$ cat src/rtl/input_debouncer.sv
// Two-flop synchronizer followed by a four-state debounce FSM with registered outputs.
// Define DEBOUNCER_FALL_EN to build the registered fall pulse; otherwise fall is tied to 0.
module input_debouncer #(
    parameter int unsigned DEBOUNCE_CYCLES = 4,
    parameter int unsigned CNT_WIDTH       = 4
) (
    input  logic clk,
    input  logic reset,
    input  logic din,
    output logic dout,
    output logic rise,
    output logic fall,
    output logic busy
);

    if (DEBOUNCE_CYCLES == 0 || DEBOUNCE_CYCLES > (2 ** CNT_WIDTH) - 1) begin : g_bad_cfg
        $error("input_debouncer: DEBOUNCE_CYCLES out of range for CNT_WIDTH");
    end

    localparam logic [CNT_WIDTH-1:0] CntMax = CNT_WIDTH'(DEBOUNCE_CYCLES);

    typedef enum logic [1:0] {
        StLow,
        StWaitHigh,
        StHigh,
        StWaitLow
    } state_e;

    state_e               state_q, state_d;
    logic [CNT_WIDTH-1:0] cnt_q, cnt_d;
    logic                 sync0_q, sync1_q;
    logic                 dout_q, dout_d;
    logic                 rise_q, busy_q, busy_d;

    always_comb begin
        state_d = state_q;
        cnt_d   = cnt_q;
        unique case (state_q)
            StLow: begin
                if (sync1_q) begin
                    state_d = StWaitHigh;
                    cnt_d   = CNT_WIDTH'(1);
                end else begin
                    cnt_d = '0;
                end
            end
            StWaitHigh: begin
                if (!sync1_q) begin
                    state_d = StLow;
                    cnt_d   = '0;
                end else if (cnt_q >= CntMax) begin
                    state_d = StHigh;
                    cnt_d   = '0;
                end else begin
                    cnt_d = cnt_q + 1'b1;
                end
            end
            StHigh: begin
                if (!sync1_q) begin
                    state_d = StWaitLow;
                    cnt_d   = CNT_WIDTH'(1);
                end else begin
                    cnt_d = '0;
                end
            end
            StWaitLow: begin
                if (sync1_q) begin
                    state_d = StHigh;
                    cnt_d   = '0;
                end else if (cnt_q >= CntMax) begin
                    state_d = StLow;
                    cnt_d   = '0;
                end else begin
                    cnt_d = cnt_q + 1'b1;
                end
            end
            default: begin
                state_d = StLow;
                cnt_d   = '0;
            end
        endcase
        // Outputs are decoded from the next state so they register on the transition edge.
        dout_d = (state_d == StHigh) || (state_d == StWaitLow);
        busy_d = (state_d == StWaitHigh) || (state_d == StWaitLow);
    end

    always_ff @(posedge clk) begin
        if (reset) begin
            sync0_q <= 1'b0;
            sync1_q <= 1'b0;
            state_q <= StLow;
            cnt_q   <= '0;
            dout_q  <= 1'b0;
            rise_q  <= 1'b0;
            busy_q  <= 1'b0;
        end else begin
            sync0_q <= din;
            sync1_q <= sync0_q;
            state_q <= state_d;
            cnt_q   <= cnt_d;
            dout_q  <= dout_d;
            rise_q  <= dout_d & ~dout_q;
            busy_q  <= busy_d;
        end
    end

`ifdef DEBOUNCER_FALL_EN
    logic fall_q;

    always_ff @(posedge clk) begin
        if (reset) begin
            fall_q <= 1'b0;
        end else begin
            fall_q <= dout_q & ~dout_d;
        end
    end

    assign fall = fall_q;
`else
    assign fall = 1'b0;
`endif

    assign dout = dout_q;
    assign rise = rise_q;
    assign busy = busy_q;

endmodule

$ cat config.mk
export PLATFORM = asap7
export DESIGN_NAME = input_debouncer
export DESIGN_NICKNAME = d
export VERILOG_FILES = /design/src/rtl/input_debouncer.sv
export SDC_FILE = /design/constraint.sdc
export NUM_CORES = 1
export LEC_CHECK = 0
export BUFFER_PORTS_ARGS = -buffer_cell BUFx4_ASAP7_75t_R
export CAP_MARGIN = 25
export CORE_AREA = 1.2 1.2 5.3 5.5
export CORNER = TC
export DETAILED_ROUTE_END_ITERATION = 8
export DIE_AREA = 0 0 6.5 6.7
export PLACE_DENSITY_LB_ADDON = 0.1
export SYNTH_ARGS = -nofsm -noshare
export SYNTH_HDL_FRONTEND = slang
export SYNTH_SLANG_ARGS = --single-unit
$ cat constraint.sdc
# times in ps, capacitances in fF
create_clock -name clk -period 184 [get_ports clk]
set_input_delay 27.6 -clock clk [delete_from_list [all_inputs] [get_ports clk]]
set_output_delay 27.6 -clock clk [all_outputs]
set_load 2 [all_outputs]
Yosys cells after proc, flatten, opt, wreduce, memory -nomap -nowiden
Index checks and enable logic that the tools add are counted.
{"block": "classes", "add_sub_neg": 1, "n_lt_le_gt_ge": 1, "eq_ne": 6, "mux": 13, "n_bitwise": 2, "reduce_logical": 3}
{"operator": "$pmux W4 S4", "count": 1}
{"operator": "$mux W2", "count": 6}
{"operator": "$mux W4", "count": 3}
{"operator": "$eq A2 B2 Y1 const B", "count": 4}
{"operator": "$pmux W2 S4", "count": 1}
{"operator": "$add A4 B1 Y4 const B", "count": 1}
{"operator": "$eq A2 B1 Y1 const B", "count": 2}
{"operator": "$ge A4 B3 Y1 const B", "count": 1}
{"operator": "$logic_not A2 Y1", "count": 1}
{"operator": "$logic_or A1 B1 Y1", "count": 2}
{"operator": "$mux W1", "count": 2}
{"operator": "$and A1 B1 Y1", "count": 1}
{"operator": "$not A1 Y1", "count": 1}
{"block": "word_totals", "ff_bits": 11, "input_bits": 3, "out_inout_bits": 4, "word_cells": 33}

Depth between registers and ports, before layout
Gate-level depths: netlist of run 1.
{"block": "depth", "word_depth": 7, "depth_mapped": 2, "mapped_depth_nobuf": 2}

Worst setup path after synthesis of run 1
OpenSTA, ideal clock, no wires.
{"block": "synth_timing", "kind": "register to register", "start": "reg dout (netlist name)", "end": "reg cnt_q[1]", "arrival_ps": 138.9, "slack_ps": 24.2, "path_stages_with_launch": 3, "path_cell_list": "DFFHQNx1 XOR2x1 AND5x1"}
{"item": "to (signal assigned)", "line_no": "100", "source": "cnt_q <= cnt_d;"}
{"item": "to (decl)", "line_no": "30", "source": "logic [CNT_WIDTH-1:0] cnt_q, cnt_d;"}

Worst setup path after layout of run 1
{"block": "layout_timing", "start": "reg dout_q, in the netlist dout", "end": "out dout"}
{"item": "from (decl)", "line_no": "32", "source": "logic dout_q, dout_d;"}
{"item": "from (signal assigned)", "line_no": "101", "source": "dout_q <= dout_d;"}
{"item": "to (decl)", "line_no": "10", "source": "output logic dout,"}
No word-level cell between the ends.

==> metrics.txt, run 1 <==
status finished clean; cts hold-fix bufs 0; r2r endpoint cnt_q[1]; routed length per instance 0.871 um; minimum clock period 177 ps; Seq/Total Area, Yosys 54.6%; async set-or-reset flop fraction in the synthesized netlist 0%; area of the die 43.6 um2; # H-tree levels 1; Worst EP arrival 150 ps; fin nets 45; ANT nets after route 0; skew final 1.89 ps; clock root buffer BUFx2; # diodes 0; most frequent cell after synthesis DFFHQNx1; final hold vios 0; Synth Instances 30; crit-path max cell delay 55 ps; Rel. slew slack 85.4%; slowest CP cell DFFHQNx1; Critical R2R Launch dout; Finish-stage setup viols 0; DP HPWL 49.3 um; Final Util 37.0%; pwr dens 15000 nW/um2; kind of critical path reg2out; vias in the first global route 261; worst skew pair latency 37 ps; layout cell share with drive strength beyond 1 42.5%; Post-synth top cells DFFHQNx1, INVx1, AND5x1; Initial Util 26.0%; DRT iter0 DRCs 5; Synth Area per Inst 0.142 um2; CTS clk-pin slew, worst paths 15 ps; CTS buffer count 3; DR pass1 iterations 2; hold depth 2; Startpoint Class register; Max Clock Freq 5630 MHz; Area growth syn-to-layout 42.0%; Max IR drop VDD 2.94 mV; post_cts resized 0; clk sinks 8; drt total wl 61 um; Critical Path End Type output port; YS warnings 1; worst r2r path cells 3; first-pass GRT wire length 105 um; CP delay by family, top buffers and inverters; Placeable Area 16.4 um2; Cell Rows 15; Vias/cell 3.79; worst-path fanout max 3; ys flop type DFFHQNx1; drt drc 0; Fill cells 92; crit path capture dout; Tcrit/Tclk final 96.5%; top post-synthesis cells by area DFFHQNx1, AND5x1, INVx1, NOR2x1, OR2x2; I/O pins 7; maxcap violations 0; TritonCTS clock tree built; Synth area leader DFFHQNx1; Die Span X 6.50 um; CTS Buffer Depth 2; Leakage 0.00523 uW; Yosys top cell area share 54.6%; pin count of the biggest net entering global routing 8; Die H 6.70 um; mapped cell area 4.27 um2; CP Cell Sequence BUFx3, INVx1, BUFx4; Hold Path Class in2reg; reg2reg setup slack 23 ps; post-synth cell types 14; setup_tns 0 ps; critical path depth 3; worst-margin pin slew 46.8 ps; CP Buf/Inv Count 3; total global routing overflow 0; CP Data Required Time 156 ps; syn nets 33; Overall Global Routing Usage 2.17%; Yosys reg bits 8; Via Count 265; GP Congestion 0.447; unrepaired setup endpoints after global routing no; # port buffers 5; critical path startpoint dout; Slew Viols, Final 0
-- what timing repair did --
item,CTS,global route
hold endpoints to repair,0,0
setup endpoints to repair,1,1
pin swaps,0,0
setup buffers,1,1
-- cell usage in the layout, fill, tap and decap left out --
cell type	n
INVx1	6
AND3x1	1
DFFHQNx1	8
AND5x1	3
OAI21x1	1
BUFx4	5
AND4x2	1
OA211x2	1
NOR2x1	2
BUFx2	3
TIELOx1	1
BUFx3	3
AND2x2	1
OR2x2	2
XOR2x2	1
XOR2x1	1
-- sequential cells by signal, indices dropped and copies added (netlist names) --
register / count
cnt_q: 3
busy: 1
dout: 1
rise: 1
sync0_q: 1
sync1_q: 1
-- metal layers --
metal	share of wire (%)	GRT usage [%]	wire, um	vias to the layer above
M4	13	2.04	8	7
M6	0	0	0	0
M5	4.9	1.75	3	0
M7	0	0	0	-
M2	34	3.67	21	124
M1	-	-	-	115
M3	44	3.51	27	19
-- report_power, final --
group / switching [uW] / total (uW) / internal, uW
sequential: 0.641 / 53.2 / 52.6
combinational: 2.33 / 4.90 / 2.57
clock: 16.4 / 33.1 / 16.6
total: 19.4 / 91.2 / 71.8
-- worst min-delay path by stage --
stage	startpoint	to	slack, ps
6_report	reset	sync1_q	8
2_1_floorplan	reset	sync1_q	25
5_1_grt	reset	sync1_q	8
3_5_place_dp	sync0_q	sync1_q	46
3_3_place_gp	sync0_q	sync1_q	45
4_1_cts	reset	sync1_q	8
-- final cells by class --
| cell class | count | area, um2 | area share [%] |
|---|---|---|---|
| clock buffer | 3 | 0.219 | 3.61 |
| tie | 1 | 0.0437 | 0.721 |
| sequential | 8 | 2.33 | 38.5 |
| timing repair buffer | 8 | 0.773 | 12.7 |
| inverter | 6 | 0.262 | 4.33 |
| multi-input combinational | 14 | 1.56 | 25.7 |
| tap | 30 | 0.875 | 14.4 |
-- kinds of logic (layout without fill, tap and decap cells) --
kind of cell              after synthesis  count (layout)  synth area share [%]
other                                   1               1                  1.02
AOI/OAI and AO/OA                       2               2                  5.46
buffers and inverters                   7              17                  7.85
and+or+nand+nor                        10              10                  23.2
xor gates and xnor gates                2               2                  7.85
DFF                                     8               8                  54.6
-- per-stage QoR --
stage	setup WS [ps]	total power, uW	cell area, um2	instances	hold WS (ps)
finish	6.50	91.2	6.07	70	7.84
detailed placement	28.1	59.4	5.67	65	46.2
global placement	30.0	59.3	5.67	65	45.4
CTS	0.961	91.4	5.98	69	7.62
floorplan	24.2	57.8	4.27	30	25.0
global route	1.87	94.0	6.07	70	7.58
(Power assumes the default switching activity.)
==> inputs of run 2 (changes only) <==
Settings changed: ABC_AREA from default to 1.
==> metrics.txt, run 2 <==
CP Data Required Time 156 ps; I/O pins 7; Area growth syn-to-layout 31.2%; Fill cells 91; sw frac 22.2%; Cell Rows 15; most common cell after layout, fill and taps aside DFFHQNx1; pin count of the biggest net entering global routing 6; DR pass1 iterations 2; worst-margin pin slew 49.8 ps; Die Span X 6.50 um; max reg flops 3; Initial Util 32.2%; Reg power frac 57.9%; Synth Area per Inst 0.143 um2; cts hold-fix bufs 0; unrepaired setup endpoints after global routing no; YS warnings 1; area of the die 43.6 um2; Pint 72.4 uW; DRT iter0 DRCs 1; kind of critical path reg2out; Rel. slew slack 84.4%; Seq/Total Area, Yosys 44.2%; first-pass GRT wire length 127 um; total global routing overflow 0; M4 routed WL 7 um; ANT nets after route 0; pwr dens 13400 nW/um2; WL M3 25 um; Vias/cell 3.69; # H-tree levels 1; top post-synthesis cells by area DFFHQNx1, NOR2x1, XOR2x2, NOR2x2, OAI21x1; vias in the first global route 315; Finish-stage setup viols 0; clock root buffer BUFx2; layout cell share with drive strength beyond 1 44.4%; most frequent cell after synthesis DFFHQNx1; CTS Buffer Depth 2; Slew Viols, Final 0; skew final 1.69 ps; Yosys top cell area share 44.2%; Die H 6.70 um; Tcrit/Tclk final 96.3%; area of the multi-input gates 2.55 um2; Net Switching 20.7 uW; Clk pwr share 35.5%; setup_tns 0 ps; power share of the combinational group 6.6%; GP Congestion 0.455; DP HPWL 54.1 um; ys flop type DFFHQNx1; drt total wl 63 um; Yosys reg bits 8; CTS clk-pin slew, worst paths 15 ps; maxcap violations 0; # diodes 0; Hold Path Class in2reg; minimum clock period 177 ps; Critical R2R Launch dout; critical path startpoint busy; post-synth cell types 17; drt drc 0; Top reg by flops cnt_q; Worst EP arrival 150 ps; mapped cell area 5.28 um2; routed length per instance 0.840 um; most frequent cells in the layout DFFHQNx1, NOR2x1, INVx1, BUFx4, BUFx2; Placeable Area 16.4 um2; status finished clean; fin nets 50; Synth Instances 37; Register Area 2.35 um2; worst-path fanout max 5; Max Clock Freq 5640 MHz; clk sinks 8; syn nets 40; Post-synth top cells DFFHQNx1, NOR2x1, INVx1; Critical Path End Type output port; Leakage 0.00575 uW; Via Count 277; Max IR drop VDD 3.02 mV; Startpoint Class register; worst skew pair latency 37 ps; Final Util 42.2%; Synth area leader DFFHQNx1; # port buffers 5; async set-or-reset flop fraction in the synthesized netlist 0%; TritonCTS clock tree built; WL M2 25 um; HP Start reset; Overall Global Routing Usage 2.51%; CTS buffer count 3; final hold vios 0
-- run 2: cell types whose count changed after synthesis, sizes merged, moves of 2 or more --
cell and delta:
AND5 -3, NAND2 +3, NOR2 +6, AND2 +2
OR2 -2
-- run 2: timing repair --
item / CTS / global route
gates resized for setup: 2 / 0
setup endpoints to repair: 2 / 0
setup buffers: 1 / 0
-- run 2: through the flow --
stage,instances,area [um2],total power [uW],worst slack [ps],hold WS [ps]
after floorplan,37,5.28,59.8,22.0,25.0
after global placement,71,6.59,61.5,18.2,46.1
after detailed placement,71,6.59,61.5,16.2,46.3
after CTS,75,6.93,93.5,6.00,9.65
after global routing,75,6.93,96.6,1.29,8.27
final,75,6.93,93.1,6.79,9.78
-- run 2: critical path, cell delays in order (launching register included) --
cell	delay, ps
DFFHQNx2	79
INVx5	14
BUFx4f	19
-- run 2: path summary, 6_finish.rpt --
check | slack [ps] | to | cells after the start
worst max-delay path | 7 | busy | 2
worst max register to register | 27 | cnt_q[1] | 4
worst min register to register | 47 | sync1_q | 1
worst min-delay path | 10 | sync1_q | 2
-- run 2: area by class of cell --
cell class | instances | area share [%]
tie | 1 | 0.632
timing repair buffer | 6 | 8.84
multi-input combinational | 22 | 36.8
sequential | 8 | 33.9
inverter | 5 | 4.00
clock buffer | 3 | 3.16
tap | 30 | 12.6
-- run 2: cell families after synthesis --
kind of cell	Yosys count	synth area share (%)
flops	8	44.2
other cells	1	0.829
compound gates	3	6.63
simple gates	16	32.6
buf+inv	6	6.63
xor+xnor	3	9.12
-- run 2: layer usage --
| layer | GRT usage [%] | vias up | share of wire (%) |
|---|---|---|---|
| M7 | 0 | - | 0 |
| M3 | 3.81 | 10 | 40 |
| M1 | - | 125 | - |
| M2 | 4.88 | 135 | 40 |
| M6 | 0 | 0 | 0 |
| M5 | 2.06 | 0 | 6.3 |
| M4 | 1.94 | 7 | 11 |
-- run 2: power by group through the flow --
stage | combinational [uW] | sequential [uW] | clock (uW)
6_report | 6.18 | 53.9 | 33.1
5_1_grt | 6.65 | 53.8 | 36.1
4_1_cts | 6.23 | 53.9 | 33.4
3_5_place_dp | 6.19 | 55.3 | 0
3_3_place_gp | 6.17 | 55.3 | 0
2_1_floorplan | 4.58 | 55.2 | 0
